Note: the PDK is modified. The flow below ran on IHP SG13G2 with a modified .lib file, in which the cells' delays, pin capacitances and power were randomly rescaled. The results are therefore not those of the original IHP SG13G2. The other PDK files (.lef, .gds, wire RC) are unchanged.

File: config.mk
export PLATFORM = ihp-sg13g2
export DESIGN_NAME = muldiv_sequencer
export DESIGN_NICKNAME = d
export VERILOG_FILES = /design/src/rtl/muldiv_pkg.sv /design/src/rtl/muldiv_step.sv /design/src/rtl/muldiv_sequencer.sv
export SDC_FILE = /design/constraint.sdc
export NUM_CORES = 1
export LEC_CHECK = 0
export ABC_AREA = 1
export ABC_CLOCK_PERIOD_IN_PS = 3300
export BUFFER_PORTS_ARGS = -buffer_cell sg13g2_buf_2
export CORE_ASPECT_RATIO = 0.6
export CORE_MARGIN = 25
export CORE_UTILIZATION = 63
export DETAILED_ROUTE_END_ITERATION = 10
export LIB_FILES = /design/modified/sg13g2_stdcell_typ_1p20V_25C.lib
export PLACE_DENSITY = 0.95
export SYNTH_ARGS = -nofsm -noshare
export SYNTH_HDL_FRONTEND = slang
export SYNTH_HIERARCHICAL = 1
export SYNTH_SLANG_ARGS = --single-unit
File: constraint.sdc
create_clock -name Clk -period 3.3 [get_ports Clk]
set_clock_uncertainty 0.2 [all_clocks]
set_input_delay 0.66 -clock Clk [delete_from_list [all_inputs] [get_ports Clk]]
set_output_delay 0.66 -clock Clk [all_outputs]
set_load 0.01 [all_outputs]
File: src/rtl/muldiv_pkg.sv
// muldiv_pkg: shared encodings and sizing for the multiply/divide sequencer
package muldiv_pkg;
  localparam int MULDIV_W = 32;
  localparam int CNT_W = $clog2(MULDIV_W);
  typedef enum logic [1:0] {
    OP_MULT  = 2'b00,
    OP_MULTU = 2'b01,
    OP_DIV   = 2'b10,
    OP_DIVU  = 2'b11
  } op_e;
  typedef enum logic [1:0] {S_IDLE, S_CALC, S_FIX, S_DONE} state_e;
endpackage

File: src/rtl/muldiv_step.sv
// muldiv_step: one combinational shift-add (multiply) or restoring shift-subtract (divide) iteration
//   div_i  : 1 selects divide, 0 selects multiply
//   acc_i  : upper partial product / partial remainder
//   opr_i  : remaining multiplier bits / dividend bits becoming quotient
//   m_i    : multiplicand / divisor magnitude
//   acc_o, opr_o : register values after this iteration
module muldiv_step #(
  parameter int WIDTH = 32
) (
  input  logic             div_i,
  input  logic [WIDTH-1:0] acc_i,
  input  logic [WIDTH-1:0] opr_i,
  input  logic [WIDTH-1:0] m_i,
  output logic [WIDTH-1:0] acc_o,
  output logic [WIDTH-1:0] opr_o
);
  logic [WIDTH:0] sum, sh, diff;
  logic ge;
  // The partial remainder is always below the divisor, so sh-m fits in WIDTH+1
  // bits and its top bit is the borrow.
  always_comb begin
    sum = {1'b0, acc_i} + (opr_i[0] ? {1'b0, m_i} : '0);
    sh = {acc_i, opr_i[WIDTH-1]};
    diff = sh - {1'b0, m_i};
    ge = ~diff[WIDTH];
    acc_o = div_i ? (ge ? diff[WIDTH-1:0] : sh[WIDTH-1:0]) : sum[WIDTH:1];
    opr_o = div_i ? {opr_i[WIDTH-2:0], ge} : {sum[0], opr_i[WIDTH-1:1]};
  end
endmodule

File: src/rtl/muldiv_sequencer.sv
// muldiv_sequencer: multi-cycle MULT/MULTU/DIV/DIVU controller writing {Hi,Lo} and stalling the PC
//   Clk, Rst (sync, active-high)
//   Start, Op, A, B        : request, sampled only in IDLE
//   Busy                   : state != IDLE (registered)
//   Stall                  : (Start & IDLE) | CALC | FIX (combinational)
//   HiLoEn, HiLoWrite      : one-cycle {Hi,Lo} write in DONE
//   DivByZero              : pulses with HiLoEn for a divide by zero
// Optional macro MULDIV_EARLY_OUT_EN: multiplies leave CALC once the remaining
// multiplier bits are all zero.
module muldiv_sequencer
  import muldiv_pkg::*;
#(
  parameter int WIDTH = MULDIV_W
) (
  input  logic               Clk,
  input  logic               Rst,
  input  logic               Start,
  input  logic [1:0]         Op,
  input  logic [WIDTH-1:0]   A,
  input  logic [WIDTH-1:0]   B,
  output logic               Busy,
  output logic               Stall,
  output logic               HiLoEn,
  output logic [2*WIDTH-1:0] HiLoWrite,
  output logic               DivByZero
);
  state_e state_q, state_d;
  logic [WIDTH-1:0] acc_q, acc_d, opr_q, opr_d, m_q, m_d, acc_n, opr_n;
  logic [CNT_W-1:0] cnt_q, cnt_d;
  logic div_q, div_d, neg_q, neg_d, rneg_q, rneg_d;
  logic busy_q, en_q, en_d, dbz_q, dbz_d;
  logic [2*WIDTH-1:0] hilo_q, hilo_d;
  op_e op_w;
  logic is_div, a_neg, b_neg;
  logic [WIDTH-1:0] abs_a, abs_b;
  assign op_w = op_e'(Op);
  assign is_div = (op_w == OP_DIV) || (op_w == OP_DIVU);
  assign a_neg = ((op_w == OP_MULT) || (op_w == OP_DIV)) & A[WIDTH-1];
  assign b_neg = ((op_w == OP_MULT) || (op_w == OP_DIV)) & B[WIDTH-1];
  assign abs_a = a_neg ? -A : A;
  assign abs_b = b_neg ? -B : B;
  muldiv_step #(.WIDTH(WIDTH)) u_step (
    .div_i(div_q),
    .acc_i(acc_q),
    .opr_i(opr_q),
    .m_i  (m_q),
    .acc_o(acc_n),
    .opr_o(opr_n)
  );
  // Multiply keeps the multiplier in opr and the multiplicand in m; divide keeps
  // the dividend in opr (it becomes the quotient) and the divisor in m.
  always_comb begin
    state_d = state_q;
    acc_d = acc_q;
    opr_d = opr_q;
    m_d = m_q;
    cnt_d = cnt_q;
    div_d = div_q;
    neg_d = neg_q;
    rneg_d = rneg_q;
    hilo_d = hilo_q;
    en_d = 1'b0;
    dbz_d = 1'b0;
    case (state_q)
      S_IDLE: if (Start) begin
        acc_d = '0;
        opr_d = is_div ? abs_a : abs_b;
        m_d = is_div ? abs_b : abs_a;
        cnt_d = CNT_W'(WIDTH - 1);
        div_d = is_div;
        neg_d = a_neg ^ b_neg;
        rneg_d = a_neg;
        state_d = S_CALC;
        if (is_div && B == '0) begin
          state_d = S_DONE;
          hilo_d = {A, {WIDTH{1'b1}}};
          en_d = 1'b1;
          dbz_d = 1'b1;
        end
      end
      S_CALC: begin
        acc_d = acc_n;
        opr_d = opr_n;
        cnt_d = cnt_q - 1'b1;
        state_d = (cnt_q == '0) ? S_FIX : S_CALC;
`ifdef MULDIV_EARLY_OUT_EN
        // The low cnt_q bits of opr_n are the multiplier bits still to be consumed;
        // when they are zero the rest of the work is a plain right shift.
        if (!div_q && (opr_n & ~({WIDTH{1'b1}} << cnt_q)) == '0) begin
          {acc_d, opr_d} = {acc_n, opr_n} >> cnt_q;
          state_d = S_FIX;
        end
`endif
      end
      S_FIX: begin
        state_d = S_DONE;
        en_d = 1'b1;
        hilo_d = div_q ? {rneg_q ? -acc_q : acc_q, neg_q ? -opr_q : opr_q}
                       : (neg_q ? -{acc_q, opr_q} : {acc_q, opr_q});
      end
      default: state_d = S_IDLE;
    endcase
  end
  always_ff @(posedge Clk) begin
    if (Rst) begin
      state_q <= S_IDLE;
      acc_q <= '0;
      opr_q <= '0;
      m_q <= '0;
      cnt_q <= '0;
      div_q <= 1'b0;
      neg_q <= 1'b0;
      rneg_q <= 1'b0;
      busy_q <= 1'b0;
      en_q <= 1'b0;
      dbz_q <= 1'b0;
      hilo_q <= '0;
    end else begin
      state_q <= state_d;
      acc_q <= acc_d;
      opr_q <= opr_d;
      m_q <= m_d;
      cnt_q <= cnt_d;
      div_q <= div_d;
      neg_q <= neg_d;
      rneg_q <= rneg_d;
      busy_q <= state_d != S_IDLE;
      en_q <= en_d;
      dbz_q <= dbz_d;
      hilo_q <= hilo_d;
    end
  end
  assign Stall = (Start && state_q == S_IDLE) || state_q == S_CALC || state_q == S_FIX;
  assign Busy = busy_q;
  assign HiLoEn = en_q;
  assign HiLoWrite = hilo_q;
  assign DivByZero = dbz_q;
endmodule

File: ihp-sg13g2_excerpts/config.mk
# Some lines of ihp-sg13g2/config.mk
# A value set with ?= is a default, which the design's own settings replace.
export DONT_USE_CELLS += \
sg13g2_lgcp_1 \
sg13g2_sighold \
sg13g2_slgcp_1 \
sg13g2_dfrbp_2
export CORE_MARGIN ?= 17.5
export PLACE_DENSITY ?= 0.65
export MIN_ROUTING_LAYER    ?= Metal2
export MAX_ROUTING_LAYER    ?= Metal5
File: ihp-sg13g2_excerpts/tech.lef
# Some lines of ihp-sg13g2/lef/sg13g2_tech.lef
LAYER Metal1
  TYPE ROUTING ;
  DIRECTION HORIZONTAL ;
  PITCH 0.42 ;
  WIDTH 0.16 ;
END Metal1
LAYER Metal2
  TYPE ROUTING ;
  DIRECTION VERTICAL ;
  PITCH 0.48 ;
  WIDTH 0.20 ;
END Metal2
LAYER Metal3
  TYPE ROUTING ;
  DIRECTION HORIZONTAL ;
  PITCH 0.42 ;
  WIDTH 0.20 ;
END Metal3
LAYER Metal4
  TYPE ROUTING ;
  DIRECTION VERTICAL ;
  PITCH 0.48 ;
  WIDTH 0.20 ;
END Metal4
LAYER Metal5
  TYPE ROUTING ;
  DIRECTION HORIZONTAL ;
  PITCH 0.42 ;
  WIDTH 0.20 ;
END Metal5
# Some lines of ihp-sg13g2/lef/sg13g2_stdcell.lef
SITE CoreSite
  CLASS CORE ;
  SIZE 0.48 BY 3.78 ;
END CoreSite
File: ihp-sg13g2_excerpts/setRC.tcl
# Some lines of ihp-sg13g2/setRC.tcl
# kohm/um and pF/um, for estimates until the routed wires are extracted.
set_layer_rc -layer Metal2 -resistance 2.53519E-03 -capacitance 1.69121E-04
set_layer_rc -layer Metal3 -resistance 1.54329E-03 -capacitance 1.82832E-04
set_layer_rc -layer Metal4 -resistance 6.31424E-04 -capacitance 1.66454E-04
set_layer_rc -layer Metal5 -resistance 6.84051E-04 -capacitance 8.57431E-05
set_wire_rc -signal -resistance 2.07259E-03 -capacitance 1.73072E-04
set_wire_rc -clock -resistance 2.48603E-03 -capacitance 1.44812E-04
File: ihp-sg13g2_excerpts/modified/cells.lib
/* modified .lib (not the original values) */
/* An excerpt, not the whole library; the values are the modified ones that the flow read. It holds,
   for a selection of cell families, the type with the most total area after synthesis of the first
   run. It also covers part of the worst setup path after layout of the first run. Some of that
   path's arcs have their delay table, with only the index points near the path's slews and loads.
   Where several tables fit an arc's edges, the slowest sets its delay; tables that set no delay on
   this path are left out. Further tables are examples, with their first few index points only.
   Everything else is left out. */
/* /design/modified/sg13g2_stdcell_typ_1p20V_25C.lib (modified) */
library (sg13g2_stdcell_typ_1p20V_25C) {
  delay_model : table_lookup;
  capacitive_load_unit (1,pf);
  leakage_power_unit : "1pW";
  time_unit : "1ns";
  voltage_unit : "1V";
  nom_voltage : 1.2;
  power_lut_template (POWER_7x7ds1) {
    variable_1 : input_transition_time;
    variable_2 : total_output_net_capacitance;
  }
  lu_table_template (TIMING_DELAY_7x7ds1) {
    variable_1 : input_net_transition;
    variable_2 : total_output_net_capacitance;
  }
  power_lut_template (passive_POWER_7x1ds1) {
    variable_1 : input_transition_time;
  }
  cell (sg13g2_a21oi_1) {
    area : 9.072;
    cell_leakage_power : 107.608;
    pin (Y) {
      direction : "output";
      function : "!((A1*A2)+B1)";
      max_capacitance : 0.3;
    }
    pin (A1) {
      direction : "input";
      capacitance : 0.00250155;
    }
    pin (A2) {
      direction : "input";
      capacitance : 0.00253108;
    }
    pin (B1) {
      direction : "input";
      capacitance : 0.00238898;
    }
  }
  cell (sg13g2_a22oi_1) {
    area : 10.8486;
    pin (Y) {
      direction : "output";
      function : "!((A1*A2)+(B1*B2))";
      max_capacitance : 0.3;
      timing () {
        related_pin : "A1";
        timing_sense : negative_unate;
        timing_type : combinational;
        when : "(A2 * B1)";
        cell_rise (TIMING_DELAY_7x7ds1) {
          index_1 ("0.0186, 0.0966, 0.174, 0.3294");
          index_2 ("0.001, 0.0234");
          values ( \
            "0.0621866, 0.213382", \
            "0.0943322, 0.251684", \
            "0.113448, 0.283566", \
            "0.137505, 0.339544" \
          );
        }
      }
    }
    pin (A1) {
      direction : "input";
      capacitance : 0.002576;
    }
    pin (A2) {
      direction : "input";
      capacitance : 0.00256942;
    }
    pin (B1) {
      direction : "input";
      capacitance : 0.00252143;
    }
    pin (B2) {
      direction : "input";
      capacitance : 0.00250277;
    }
  }
  cell (sg13g2_and2_1) {
    area : 9.072;
    cell_leakage_power : 86.6943;
    pin (X) {
      direction : "output";
      function : "(A*B)";
      max_capacitance : 0.3;
      timing () {
        related_pin : "A";
        timing_sense : positive_unate;
        timing_type : combinational;
        cell_rise (TIMING_DELAY_7x7ds1) {
          index_1 ("0.0186, 0.0966");
          index_2 ("0.001, 0.0234, 0.039");
          values ( \
            "0.105413, 0.21478, 0.284268", \
            "0.156595, 0.26751, 0.336876" \
          );
        }
      }
    }
    pin (A) {
      direction : "input";
      capacitance : 0.0021866;
    }
    pin (B) {
      direction : "input";
      capacitance : 0.00218106;
    }
  }
  cell (sg13g2_buf_1) {
    area : 7.2576;
    cell_leakage_power : 75.0156;
    pin (X) {
      direction : "output";
      function : "A";
      max_capacitance : 0.3;
      timing () {
        related_pin : "A";
        timing_sense : positive_unate;
        timing_type : combinational;
        cell_rise (TIMING_DELAY_7x7ds1) {
          index_1 ("0.0966, 0.174, 0.3294");
          index_2 ("0.001, 0.0234");
          values ( \
            "0.0862933, 0.155197", \
            "0.10794, 0.17761", \
            "0.138224, 0.210812" \
          );
        }
      }
    }
    pin (A) {
      direction : "input";
      capacitance : 0.00208232;
    }
  }
  cell (sg13g2_dfrbpq_1) {
    area : 48.9888;
    cell_leakage_power : 464.57;
    pin (Q) {
      direction : "output";
      function : "IQ";
      max_capacitance : 0.3;
      timing () {
        related_pin : "CLK";
        timing_sense : non_unate;
        timing_type : rising_edge;
        cell_rise (TIMING_DELAY_7x7ds1) {
          index_1 ("0.0186, 0.0966");
          index_2 ("0.0234, 0.039, 0.0648");
          values ( \
            "0.208263, 0.24898, 0.316537", \
            "0.24412, 0.284946, 0.352167" \
          );
        }
      }
    }
    pin (CLK) {
      direction : "input";
      capacitance : 0.00299125;
      internal_power () {
        rise_power (passive_POWER_7x1ds1) {
          index_1 ("0.0186, 0.0966, 0.174");
          values ( \
            "0.0101631, 0.00980766, 0.00983195" \
          );
        }
      }
    }
    pin (D) {
      direction : "input";
      capacitance : 0.00153319;
    }
    pin (RESET_B) {
      direction : "input";
      capacitance : 0.00549359;
    }
    ff (IQ,IQN) {
      clear : "RESET_B'";
      clocked_on : "CLK";
      next_state : "D";
    }
  }
  cell (sg13g2_inv_1) {
    area : 5.4432;
    cell_leakage_power : 48.5125;
    pin (Y) {
      direction : "output";
      function : "!(A)";
      max_capacitance : 0.3;
      internal_power () {
        related_pin : "A";
        rise_power (POWER_7x7ds1) {
          index_1 ("0.0186, 0.0966, 0.174");
          index_2 ("0.001, 0.0234");
          values ( \
            "0.00132098, 0.0016987", \
            "0.00132059, 0.00148844", \
            "0.00148022, 0.00143998" \
          );
        }
      }
    }
    pin (A) {
      direction : "input";
      capacitance : 0.00318287;
    }
  }
  cell (sg13g2_inv_4) {
    area : 10.8864;
    pin (Y) {
      direction : "output";
      function : "!(A)";
      max_capacitance : 1.2;
      timing () {
        related_pin : "A";
        timing_sense : negative_unate;
        timing_type : combinational;
        cell_rise (TIMING_DELAY_7x7ds1) {
          index_1 ("0.0966, 0.174");
          index_2 ("0.001, 0.0936, 0.156");
          values ( \
            "0.0326193, 0.133165, 0.180506", \
            "0.0398694, 0.168357, 0.221387" \
          );
        }
      }
    }
    pin (A) {
      direction : "input";
      capacitance : 0.0124554;
    }
  }
  cell (sg13g2_mux2_1) {
    area : 18.144;
    cell_leakage_power : 145.34;
    pin (X) {
      direction : "output";
      function : "(!S*A0)+(S*A1)";
      max_capacitance : 0.3;
      timing () {
        related_pin : "A0";
        timing_sense : positive_unate;
        timing_type : combinational;
        cell_rise (TIMING_DELAY_7x7ds1) {
          index_1 ("0.0186, 0.0966");
          index_2 ("0.001, 0.0234");
          values ( \
            "0.106535, 0.201764", \
            "0.154424, 0.250102" \
          );
        }
      }
    }
    pin (A0) {
      direction : "input";
      capacitance : 0.0030308;
    }
    pin (A1) {
      direction : "input";
      capacitance : 0.00314422;
    }
    pin (S) {
      direction : "input";
      capacitance : 0.00550484;
    }
  }
  cell (sg13g2_nand2_1) {
    area : 7.2576;
    cell_leakage_power : 51.1847;
    pin (Y) {
      direction : "output";
      function : "!(A*B)";
      max_capacitance : 0.3;
      internal_power () {
        related_pin : "B";
        rise_power (POWER_7x7ds1) {
          index_1 ("0.0186, 0.0966, 0.174");
          index_2 ("0.001, 0.0234, 0.039");
          values ( \
            "0.00153452, 0.00165058, 0.00163117", \
            "0.00141451, 0.0015435, 0.00154758", \
            "0.00150603, 0.00149498, 0.00152418" \
          );
        }
      }
    }
    pin (A) {
      direction : "input";
      capacitance : 0.00288593;
    }
    pin (B) {
      direction : "input";
      capacitance : 0.00297812;
    }
  }
  cell (sg13g2_nand3_1) {
    area : 9.072;
    pin (Y) {
      direction : "output";
      function : "!(A*B*C)";
      max_capacitance : 0.3;
      timing () {
        related_pin : "A";
        timing_sense : negative_unate;
        timing_type : combinational;
        cell_rise (TIMING_DELAY_7x7ds1) {
          index_1 ("0.0186, 0.0966, 0.174");
          index_2 ("0.001, 0.0234");
          values ( \
            "0.0225444, 0.0786607", \
            "0.0433789, 0.116484", \
            "0.0537174, 0.14654" \
          );
        }
      }
    }
    pin (A) {
      direction : "input";
      capacitance : 0.00287977;
    }
    pin (B) {
      direction : "input";
      capacitance : 0.00300949;
    }
    pin (C) {
      direction : "input";
      capacitance : 0.00297917;
    }
  }
  cell (sg13g2_nor2_1) {
    area : 7.2576;
    cell_leakage_power : 80.4358;
    pin (Y) {
      direction : "output";
      function : "!(A+B)";
      max_capacitance : 0.3;
      timing () {
        related_pin : "B";
        timing_sense : negative_unate;
        timing_type : combinational;
        cell_rise (TIMING_DELAY_7x7ds1) {
          index_1 ("0.0186, 0.0966");
          index_2 ("0.001, 0.0234, 0.039");
          values ( \
            "0.0354437, 0.167884, 0.257977", \
            "0.0583183, 0.203188, 0.293381" \
          );
        }
      }
    }
    pin (A) {
      direction : "input";
      capacitance : 0.00282783;
    }
    pin (B) {
      direction : "input";
      capacitance : 0.00271473;
    }
  }
  cell (sg13g2_o21ai_1) {
    area : 9.072;
    cell_leakage_power : 86.1152;
    pin (Y) {
      direction : "output";
      function : "!((A1+A2)*B1)";
      max_capacitance : 0.3;
      timing () {
        related_pin : "A1";
        timing_sense : negative_unate;
        timing_type : combinational;
        cell_rise (TIMING_DELAY_7x7ds1) {
          index_1 ("0.0186, 0.0966");
          index_2 ("0.001, 0.0234, 0.039");
          values ( \
            "0.0868939, 0.290715, 0.430279", \
            "0.123953, 0.332842, 0.472774" \
          );
        }
      }
    }
    pin (A1) {
      direction : "input";
      capacitance : 0.00286582;
    }
    pin (A2) {
      direction : "input";
      capacitance : 0.00283951;
    }
    pin (B1) {
      direction : "input";
      capacitance : 0.00272819;
    }
  }
  cell (sg13g2_or2_1) {
    area : 9.072;
    cell_leakage_power : 108.001;
    pin (X) {
      direction : "output";
      function : "(A+B)";
      max_capacitance : 0.3;
      timing () {
        related_pin : "A";
        timing_sense : positive_unate;
        timing_type : combinational;
        cell_rise (TIMING_DELAY_7x7ds1) {
          index_1 ("0.0186, 0.0966");
          index_2 ("0.001, 0.0234");
          values ( \
            "0.064258, 0.139469", \
            "0.106625, 0.182432" \
          );
        }
      }
    }
    pin (A) {
      direction : "input";
      capacitance : 0.00293781;
    }
    pin (B) {
      direction : "input";
      capacitance : 0.00273357;
    }
  }
  cell (sg13g2_tiehi) {
    area : 7.2576;
    cell_leakage_power : 35.4203;
    pin (L_HI) {
      direction : "output";
      function : "1";
    }
  }
  cell (sg13g2_xnor2_1) {
    area : 14.5152;
    cell_leakage_power : 118.808;
    pin (Y) {
      direction : "output";
      function : "!(A^B)";
      max_capacitance : 0.3;
      timing () {
        related_pin : "A";
        timing_sense : non_unate;
        timing_type : combinational;
        cell_rise (TIMING_DELAY_7x7ds1) {
          index_1 ("0.0186, 0.0966, 0.174");
          index_2 ("0.001, 0.0234");
          values ( \
            "0.0495005, 0.169638", \
            "0.0745634, 0.198911", \
            "0.090133, 0.224194" \
          );
        }
      }
    }
    pin (A) {
      direction : "input";
      capacitance : 0.00618397;
    }
    pin (B) {
      direction : "input";
      capacitance : 0.00559714;
    }
  }
}
Results with the modified .lib:
======== The excerpt's cells in the synthesized netlist of the first run ========
instances and area
  library cell      number  total area (µm²)
  dfrbpq_1          173     8475.1
  nand2_1           456     3309.5
  nand3_1           237     2150.1
  inv_1             366     1992.2
  nor2_1            264     1916.0
  o21ai_1           153     1388.0
  xnor2_1           83      1204.8
  a21oi_1           71      644.1
  buf_1             88      638.7
  a22oi_1           52      564.1
  mux2_1            26      471.7
  and2_1            14      127.0
  or2_1             3       27.2
  inv_4             2       21.8
  tiehi             1       7.3
  other types (21)  502     5555.7
  total             2491    28493.2

======== Worst setup path after layout of the first run, arc by arc ========
Extracted parasitics: loads include the wires, and delays are computed at the effective capacitance, not at the whole load.
start of the path
  path type ............................... register -> register
  launch clock arrival .................... 0.3938 ns
arc by arc
  library cell    timing arc  edges         input wire delay (ns)  slew at the input (ns)  load capacitance (pF)  arc delay (ns)  arrival at the output (ns)
  dfrbpq_1        CLK to Q    rise to rise  0.0000                 0.0332                  0.0324                 0.2380          0.6318
  inv_1           A to Y      rise to fall  0.0007                 0.1286                  0.0171                 0.1125          0.7449
  nor2_1          B to Y      fall to rise  0.0001                 0.0870                  0.0069                 0.0932          0.8383
  inv_1           A to Y      rise to fall  0.0001                 0.0830                  0.0180                 0.0963          0.9347
  nand3_1         C to Y      fall to rise  0.0004                 0.0783                  0.0126                 0.0820          1.0170
  nand3_1         A to Y      rise to fall  0.0002                 0.0674                  0.0071                 0.0869          1.1041
  nand2_2         A to Y      fall to rise  0.0001                 0.0755                  0.0163                 0.0544          1.1586
  nand2_2         A to Y      rise to fall  0.0002                 0.0450                  0.0122                 0.0538          1.2125
  nand2_1         A to Y      fall to rise  0.0003                 0.0446                  0.0083                 0.0465          1.2593
  nand3_1         A to Y      rise to fall  0.0001                 0.0424                  0.0034                 0.0586          1.3180
  nand2_1         A to Y      fall to rise  0.0000                 0.0517                  0.0093                 0.0518          1.3699
  nand3_1         A to Y      rise to fall  0.0001                 0.0460                  0.0092                 0.0920          1.4619
  (+16 left out)  n/a         n/a           n/a                    n/a                     n/a                    n/a             n/a
  nand2_2         A to Y      fall to rise  0.0001                 0.0332                  0.0143                 0.0390          2.4534
  nand2_2         A to Y      rise to fall  0.0002                 0.0540                  0.0126                 0.0572          2.5108
  nand3_1         A to Y      fall to rise  0.0002                 0.0520                  0.0088                 0.0535          2.5645
  nand2_2         A to Y      rise to fall  0.0001                 0.0597                  0.0468                 0.1318          2.6964
  inv_4           A to Y      fall to rise  0.0006                 0.1298                  0.0701                 0.1188          2.8158
  buf_1           A to X      rise to rise  0.0005                 0.1058                  0.0050                 0.1012          2.9176
  nand2_1         A to Y      rise to fall  0.0000                 0.0342                  0.0055                 0.0479          2.9655
  nand3_1         A to Y      fall to rise  0.0001                 0.0436                  0.0038                 0.0368          3.0024
  nand2_1         A to Y      rise to fall  0.0000                 0.0482                  0.0176                 0.0999          3.1024
  a22oi_1         A1 to Y     fall to rise  0.0005                 0.1085                  0.0127                 0.1803          3.2832
  nand2b_1        A_N to Y    rise to rise  0.0002                 0.1798                  0.0080                 0.1130          3.3965
  inv_1           A to Y      rise to fall  0.0001                 0.0668                  0.0067                 0.0519          3.4484
end of the path
  arrival ................................. 3.4485 ns
  data required time ...................... 3.3857 ns
  setup slack ............................. -0.0628 ns

Results with the modified .lib:
==> results.ini, run 1 <==
[cells_and_area]
drive_above_1_share_pct=10.7
layout_common_cells=442 x nand2_1, 377 x inv_1, 261 x nor2_1, 237 x nand3_1, 232 x buf_1
area_delta_synth_final_pct=17.1
mostFrequentLayoutCell=nand2_1
final_area_mm2=0.0334
antenna_cells=0
fin_util_pct=74.9
fillCellCount=1879
finalNetCount=3047

[sta]
holdWs_ns=0.0869
rsz0062_at_grt=yes
worst_slew_pin_slew_ns=0.486
fin_crit_sh_pct=102
max_slew_margin_pct=80.6
finalSetupViolCount=4
setup_tns_ns=-0.157
hold_violations=0
fmaxAchievable_mhz=297
min_period_ns=3.36
worst_slack_ns=-0.0628
slew_violations=0
drv_fanout=1

[worst_hold_path]
hold_class=reg2reg

[yosys]
synthCells=2491
yosysTopAreaCellShare_pct=29.7
syn-mean-instance-area_um2=11.4
synth_cell_types=36
synth_xor_area_share_pct=5.30
synth_warnings=4
synth_top_cell_by_area=dfrbpq_1
muxShareOfSynthArea_pct=1.66
syn_area_mm2=0.0285
synth_compound_area_share_pct=12.0
synth_comb_area_leader=simple AND/OR/NAND/NOR gates
yosys.area_share.simple_pct=39.6
ys_seq_area_share_pct=29.7
ys_ff_latch=173
netlist_top_cells_area=dfrbpq_1 30%, nand2_1 12%, nand3_1 7.5%

[cts]
cts_buffer_depth=3
cts_tree=done
insertion_delay_ns=0.40
postCtsHoldBufs=0
path_clk_slew_ns=0.03
root_buffer=buf_8
htree_levels=5
numCtsBuffers=49
cts_sinks=173

[power_and_ir_drop]
irDropWorstVdd_v=0.00767
p_leak_nw=637
finalPower_w=0.00700
p_per_area_mw_per_mm2=210

[placement]
finalWeightedCongestion=0.615
dp.final_hpwl_um=65100
place_area_mm2=0.0311
numPortBuffers=136

[setup_path]
cpLargestDelayFamily=simple AND/OR/NAND/NOR gates
crit_buf_inv=5
slowest_delay_ns=0.24
arrival_ns=3.45
start_kind=flop
cp_max_fo=7
crit_path_frequent_cell=nand2_2
slowest_stage=dfrbpq_1
crit_type=reg2reg
critPathCaptureType=flop
cp.required_ns=3.39

[route]
via_per_inst=6.83
drt_iter0_markers=2545
metal4WireLength_um=15900
wl_per_cell_um=30.9
drt-total-wl_um=92200
firstDrtPassIters=5
wl_metal2_um=34900
wl_metal3_um=39100
antenna_left=0
vias=20400
drc=0

[global_route]
grt-ovfl-total=0
antenna_found_initial=0
grt_usage_pct=15.1
grt_pass1_wl_um=124000
first_global_vias=17626
grt_max_degree=17

[die]
n_tap_cell=0
pin_count=137
dieWidth_um=325
die_h_um=215
dieArea_mm2=0.0697
initial_core_util_pct=64.0
num_rows=43
core_area_mm2=0.0445

[run_status]
violations=fanout limit, setup timing
status=finished with violations

[run]
cap_violations=0

flip-flops by register name, indices dropped and copies added, names as in the netlist:
register,cells
DivByZero,1
HiLoEn,1
cnt_q,5
Busy,1
div_q,1
neg_q,1
state_q,2
m_q,32
opr_q,32
rneg_q,1
HiLoWrite,64
acc_q,32
synthesized netlist by cell type:
library cell	instances
inv_1	366
nor2_1	264
buf_4	6
nor2b_1	63
nor2b_2	5
inv_8	2
inv_2	6
nor3_1	64
tiehi	1
nor2_2	16
a21o_1	36
a21oi_2	2
xnor2_1	83
nand4_1	36
a21oi_1	71
or2_1	3
mux2_1	26
nand3_1	237
nor4_1	6
dfrbpq_1	173
xor2_1	21
nand2b_2	7
buf_16	2
inv_4	2
buf_8	13
o21ai_1	153
and2_1	14
nand2_2	48
nor3_2	4
a221oi_1	24
a22oi_1	52
nand3b_1	10
nand2_1	456
buf_1	88
buf_2	10
nand2b_1	121
per-stage QoR:
stage,cells,setup slack (ns)
6_report,2989,-0.0628
5_1_grt,2989,-0.226
4_1_cts,2917,0.0102
3_5_place_dp,2855,-0.0327
3_3_place_gp,2855,0.151
2_1_floorplan,2663,0.328
where the power goes:
part	total [W]	switching, W	internal (W)
sequential	0.00289	0.000111	0.00278
clock	0.00256	0.000814	0.00174
combinational	0.00155	0.00104	0.000512
total	0.00700	0.00196	0.00503
path summary, 6_finish.rpt:
kind,to,depth (start not counted),slack [ns],from
max,acc_q[3],39,-0.06,acc_q[2]
min reg2reg,HiLoWrite[63],2,0.09,HiLoWrite[63]
min,HiLoWrite[63],2,0.09,HiLoWrite[63]
max reg2reg,acc_q[3],39,-0.06,acc_q[2]
timing repair:
| action | 4_1_cts | 5_1_grt |
|---|---|---|
| setup buffers | 0 | 73 |
| resized for setup | 0 | 40 |
| setup endpoints to repair | 0 | 54 |
metal layers:
| metal | vias to the layer above | track usage (%) | share of wire, % |
|---|---|---|---|
| Metal5 | - | 0.614 | 2.5 |
| Metal4 | 216 | 2.14 | 17 |
| Metal3 | 2375 | 25.1 | 42 |
| Metal2 | 8911 | 33.6 | 38 |
| Metal1 | 8898 | - | - |
logic make-up after synthesis:
| kind of cell | count (synthesis) |
|---|---|
| other cells | 1 |
| flops | 173 |
| xor+xnor | 104 |
| compound gates | 338 |
| mux | 26 |
| simple gates | 1354 |
| buf+inv | 495 |
area by class of cell:
class | count | area [um2] | share of cell area, %
Sequential cell | 173 | 8490 | 25.4
Timing Repair Buffer | 383 | 3180 | 9.53
Tie cell | 173 | 1260 | 3.76
Clock buffer | 49 | 1500 | 4.51
Inverter | 376 | 2100 | 6.29
Multi-Input combinational cell | 1822 | 16800 | 50.3
Clock inverter | 13 | 70.8 | 0.212
worst min-delay path: cells and delay by family, from the launching register on:
kind	cells	cell delay, ns
flip-flops	1	0.17
AND/OR/NAND/NOR	2	0.09
(Power assumes the default switching activity.)
==> run 2: changes to the inputs <==
Settings changed: CORE_UTILIZATION 63 to 35, PLACE_DENSITY 0.95 to 0.62.
Results with the modified .lib:
==> run 2 against run 1 <==
  * The run ends with fanout limit unresolved
  * Clock-buffer cell count is the same
  * Final cell count grew 0.10%
  * Final area rose by 2.8%
  * Sequential cell count did not move
  * Utilization fell by 32 points
  * Critical path depth is 19 lower
  * Setup slack better by 0.12 ns
  * Global-route usage down 5.7 points
  * Non-clock buffer count up 3
  * Die area grew 63%
==> results.ini, run 2 (same netlist as run 1, synthesis figures left out) <==
[run_status]
status=finished with violations
violations=fanout limit

[setup_path]
arrival_ns=2.38  ; -1.07 ns
cp_max_fo=3  ; -4
critPathCaptureType=output pin
r2r_cells=37  ; -5.1%
cp.required_ns=2.44  ; -0.95 ns
cp-startpoint=B[1]
start_kind=input port
crit_type=in2out
rr_startpoint=opr_q[0]
rrSetupSlack_ns=0.18  ; +0.24 ns
reg2reg_to=acc_q[27]

[cells_and_area]
multiInputGateArea_mm2=0.0168  ; +0.24%
finalNetCount=3050  ; +0.098%
layout_common_cells=431 x nand2_1, 377 x inv_1, 261 x nor2_1, 237 x nand3_1, 228 x buf_1
fillCellCount=5223  ; +180%
antenna_cells=0  ; unchanged
largest_reg_flops=64  ; unchanged
seqCellArea_mm2=0.00848  ; about the same
drive_above_1_share_pct=11.2  ; +0.52 points
mostFrequentLayoutCell=nand2_1
area_delta_synth_final_pct=20.4

[route]
firstDrtPassIters=5  ; unchanged
antenna_left=0  ; unchanged
drt_iter0_markers=1160  ; -54%
drt-total-wl_um=84300  ; -8.6%
metal4WireLength_um=2880  ; -82%
wl_metal2_um=36600  ; +4.6%
wl_metal3_um=43600  ; +11%
drc=0  ; unchanged
via_per_inst=5.80  ; -15%
vias=17359  ; -15%
wl_per_cell_um=28.2  ; -8.7%

[worst_hold_path]
min_to=DivByZero
holdPathStages=1  ; -1
min_from=state_q[1]
hold_class=reg2reg

[die]
pin_count=137  ; unchanged
dieArea_mm2=0.113  ; +63%
core_area_mm2=0.0806  ; +81%
initial_core_util_pct=35.3  ; -29 points
n_tap_cell=0  ; unchanged
dieWidth_um=418  ; +29%
die_h_um=271  ; +26%
num_rows=58  ; +35%

[placement]
finalWeightedCongestion=0.557  ; -9.5%
dp.final_hpwl_um=70800  ; +8.8%
numPortBuffers=136  ; unchanged
dp_slack_ns=-0.0839  ; -0.0513 ns

[global_route]
grt-ovfl-total=0  ; unchanged
antenna_found_initial=0  ; unchanged
grt_usage_pct=9.36  ; -5.7 points
grt_max_degree=17  ; unchanged
grt_pass1_wl_um=123000  ; -0.75%
first_global_vias=17346  ; -1.6%

[power_and_ir_drop]
p_leak_nw=1920  ; +200%
p_per_area_mw_per_mm2=229  ; +9.2%
irDropWorstVdd_v=0.00783  ; +2.1%

[run]
cap_violations=0  ; unchanged

[sta]
drv_fanout=1  ; unchanged
min_period_ns=3.24  ; -0.122 ns
worst_slack_ns=0.0591  ; +0.122 ns
slew_violations=0  ; unchanged
fmaxAchievable_mhz=309  ; +3.8%
max_slew_margin_pct=81.3  ; +0.64 points
rsz0062_at_grt=yes
holdWs_ns=0.0860  ; -0.000892 ns
fin_crit_sh_pct=98.2  ; -3.7 points
hold_violations=0  ; unchanged
finalSetupViolCount=0  ; -4
worst_slew_pin_slew_ns=0.470  ; -0.0160 ns
setup_tns_ns=0  ; +0.157 ns

[cts]
numCtsBuffers=49  ; unchanged
insertion_delay_ns=0.30  ; -0.10 ns
cts_sinks=173  ; unchanged
cts_tree=done
postCtsHoldBufs=0  ; unchanged
cts_buffer_depth=3  ; unchanged
root_buffer=buf_16
htree_levels=5  ; unchanged
path_clk_slew_ns=0.02  ; about the same

-- run 2: per-stage QoR --
step	power [W]	instances	util, %	area (um2)
3_5_place_dp	0.00428	2891	39.0	31400
4_1_cts	0.00776	2955	41.8	33700
6_report	0.00785	2992	42.6	34300
3_3_place_gp	0.00426	2891	39.0	31400
2_1_floorplan	0.00378	2663	-	29700
5_1_grt	0.00812	2992	42.6	34300
-- run 2: timing repair --
| action | 4_1_cts | 5_1_grt |
|---|---|---|
| setup endpoints to repair | 1 | 34 |
| pin swaps | 2 | 17 |
| setup buffers | 2 | 37 |
| gates resized for setup | 1 | 45 |
| hold endpoints to repair | 0 | 0 |
-- run 2: layout make-up --
cell class	instances	area share [%]
tie cells	173	3.66
multi-input cells	1822	49.0
inverters	376	6.13
clock buffers	49	6.48
flip-flops and latches	173	24.7
clock inverters	13	0.206
repair buffers	386	9.79
-- run 2: critical path, cell delays in order --
cell     delay (ns)
buf_16         0.06
nor2_2         0.11
nand4_1        0.16
nor2_2         0.11
nand2_2        0.06
nor2_2         0.08
nand2_2        0.06
nor2_2         0.09
nand2_2        0.06
nor2_2         0.08
nand2_2        0.06
nor2_2         0.09
nand4_1        0.11
buf_4          0.13
nor2_2         0.10
nand3_1        0.12
nand2_2        0.07
inv_4          0.04
nand4_1        0.03
buf_2          0.10
-- run 2: layer usage --
metal   vias up  global-route usage (%)  part of all wire [%]
Metal4       38                  0.0819                   3.4
Metal3      537                    18.1                    52
Metal1     8895                       -                     -
Metal2     7889                    18.8                    43
Metal5        -                   0.412                   1.6
-- run 2: where the power goes --
part	switching (W)	internal [W]	total [W]
registers	0.000105	0.00279	0.00289
logic	0.000944	0.000550	0.00149
clock network	0.000876	0.00259	0.00347
total	0.00193	0.00593	0.00785
-- run 2: how the worst max path moves through the flow --
stage | endpoint | slack [ns] | cells past startpoint
5_1_grt | acc_q[27] | -0.05 | 37
6_report | Stall | 0.06 | 20
3_5_place_dp | Stall | -0.08 | 19
2_1_floorplan | Stall | 0.33 | 20
3_3_place_gp | Stall | 0.02 | 19
4_1_cts | Stall | 0.02 | 20
==> run 3: changes to the inputs <==
Settings changed: ABC_CLOCK_PERIOD_IN_PS 3300 to 3500, PLACE_DENSITY 0.62 to 0.55.
Clock period 3.3 ns to 3.5 ns, I/O delays scaled along.
Results with the modified .lib:
==> run 3 against run 2 <==
  * The flow still finishes with violations (fanout limit)
  * Final area decreased by 1.9%
  * Setup slack improved by 0.074 ns
  * Via count down 2.9%
  * Non-clock buffer count fell by 55
  * Utilization decreased by 0.81 points
  * Critical endpoint unchanged
  * Sequential cell count unchanged
  * Power decreased by 6.9%
  * Sequential share of layout area is 0.47 points higher
  * Global-route usage decreased by 0.079 points
  * Combinational power fell by 11%
==> results.ini, run 3 (same netlist as run 1, synthesis figures left out) <==
[run_status]
status=finished with violations
violations=fanout limit

[cts]
insertion_delay_ns=0.31  ; about the same
cts_sinks=173  ; unchanged
cts_tree=done
numCtsBuffers=49  ; unchanged
cts_buffer_depth=3  ; unchanged
path_clk_slew_ns=0.02  ; about the same
postCtsHoldBufs=0  ; unchanged
root_buffer=buf_16
htree_levels=5  ; unchanged

[setup_path]
start_kind=input port
rr_startpoint=opr_q[0]
reg2reg_to=acc_q[27]
crit_type=in2out
rrSetupSlack_ns=0.26  ; +0.08 ns
crit_path_frequent_cell=nor2_2
slowest_stage=nand4_1
slowest_delay_ns=0.16  ; about the same
arrival_ns=2.47  ; +0.09 ns
r2r_cells=38  ; +2.7%
cp.required_ns=2.60  ; +0.16 ns
crit_chain=buf_2 > nor2_2 > nand4_1 > nor2_2 > nand2_2 > nor2_2 > nand2_2 > nor2_2 > nand2_2 > nor2_2 > nand2_2 > nor2_2 > nand4_1 > buf_4 > nor2_2 > nand3_1 > nand2_2 > inv_4 > nand4_1 > buf_2
critPathCaptureType=output pin
cp_max_fo=3  ; unchanged

[cells_and_area]
area_delta_synth_final_pct=18.1
seqCellArea_mm2=0.00848  ; about the same
drive_above_1_share_pct=10.7  ; -0.54 points
antenna_cells=0  ; unchanged
largest_reg_flops=64  ; unchanged
layout_common_cells=446 x nand2_1, 378 x inv_1, 261 x nor2_1, 237 x nand3_1, 176 x buf_1
fillCellCount=5344  ; +2.3%
mostFrequentLayoutCell=nand2_1
finalNetCount=2995  ; -1.8%
multiInputGateArea_mm2=0.0168  ; -0.35%

[route]
wl_per_cell_um=28.1  ; -0.47%
drt-total-wl_um=82400  ; -2.3%
via_per_inst=5.74  ; -1.0%
drc=0  ; unchanged
vias=16861  ; -2.9%
drt_iter0_markers=872  ; -25%
antenna_left=0  ; unchanged
firstDrtPassIters=5  ; unchanged

[global_route]
grt_pass1_wl_um=121000  ; -0.94%
first_global_vias=17296  ; -0.29%
antenna_found_initial=0  ; unchanged
grt_usage_pct=9.28  ; -0.079 points
grt-ovfl-total=0  ; unchanged
grt_max_degree=17  ; unchanged

[power_and_ir_drop]
finalPower_w=0.00731  ; -6.9%
p_leak_nw=1930  ; +0.49%
p_per_area_mw_per_mm2=217  ; -5.1%
irDropWorstVdd_v=0.00536  ; -32%

[die]
num_rows=58  ; unchanged
die_h_um=271  ; unchanged
pin_count=137  ; unchanged
dieWidth_um=418  ; unchanged
initial_core_util_pct=35.3  ; unchanged
core_area_mm2=0.0806  ; unchanged
n_tap_cell=0  ; unchanged
dieArea_mm2=0.113  ; unchanged

[sta]
slew_violations=0  ; unchanged
finalSetupViolCount=0  ; unchanged
fin_crit_sh_pct=96.2
worst_slew_pin_slew_ns=0.530  ; +0.0600 ns
max_slew_margin_pct=78.9  ; -2.4 points
min_period_ns=3.37
drv_fanout=1  ; unchanged
rsz0062_at_grt=yes
fmaxAchievable_mhz=297
hold_violations=0  ; unchanged
setup_tns_ns=0  ; unchanged

[worst_hold_path]
hold_class=reg2reg
min_from=HiLoWrite[63]
holdPathStages=2  ; +1
min_to=HiLoWrite[63]

[placement]
finalWeightedCongestion=0.545  ; -2.1%
numPortBuffers=136  ; unchanged
dp.final_hpwl_um=70000  ; -1.1%

[run]
cap_violations=0  ; unchanged

run 3: cell count changes in the layout (fill, tap and decap cells not counted), sizes merged:
cell,change
buf,-55
run 3: power by group:
group	internal [W]	total, W	switching (W)
Clock	0.00244	0.00326	0.000820
Combinational	0.000456	0.00132	0.000865
Sequential	0.00263	0.00273	0.0000990
Total	0.00553	0.00731	0.00178
run 3: what timing repair did:
| item | in CTS | in global routing |
|---|---|---|
| endpoints found under the setup margin | 0 | 35 |
| setup buffers | 0 | 16 |
| resized for setup | 0 | 23 |
run 3: stage by stage:
step           area, um2  util, %  hold slack, ns  instances  worst slack, ns
2_1_floorplan      29700        -          0.0372       2663            0.448
6_report           33700     41.7          0.0874       2937            0.133
5_1_grt            33700     41.7           0.105       2937         -0.00720
3_3_place_gp       31100     38.6          0.0834       2859           0.0791
3_5_place_dp       31100     38.6          0.0822       2859          -0.0462
4_1_cts            33400     41.5          0.0880       2921           0.0546
run 3: how the worst max path moves through the flow:
stage                     startpoint             to  slack [ns]  cells past startpoint
final                           B[0]          Stall        0.13                     20
after global routing       opr_q[31]      acc_q[26]      -0.007                     43
after CTS                       B[0]          Stall        0.05                     19
after detailed placement        B[0]  HiLoWrite[53]       -0.05                     21
after global placement          B[0]   HiLoWrite[8]        0.08                     21
after floorplan                 B[2]          Stall        0.45                     20
run 3: final cells by class:
| class | instances | area share, % |
|---|---|---|
| timing repair buffer | 331 | 8.22 |
| tie | 173 | 3.73 |
| multi-input combinational | 1822 | 49.8 |
| clock inverter | 13 | 0.210 |
| sequential | 173 | 25.2 |
| inverter | 376 | 6.25 |
| clock buffer | 49 | 6.60 |
run 3: worst max-delay path, delay by kind of cell:
family | cells | cell delay [ns]
buffers and inverters | 4 | 0.33
AND/OR/NAND/NOR | 16 | 1.43
run 3: layer usage:
layer   wire, um  vias up  track usage, %
Metal5      1020        -           0.391
Metal2     35100     7641            18.2
Metal3     43900      413            18.3
Metal4      2410       15           0.115
Metal1         -     8792               -
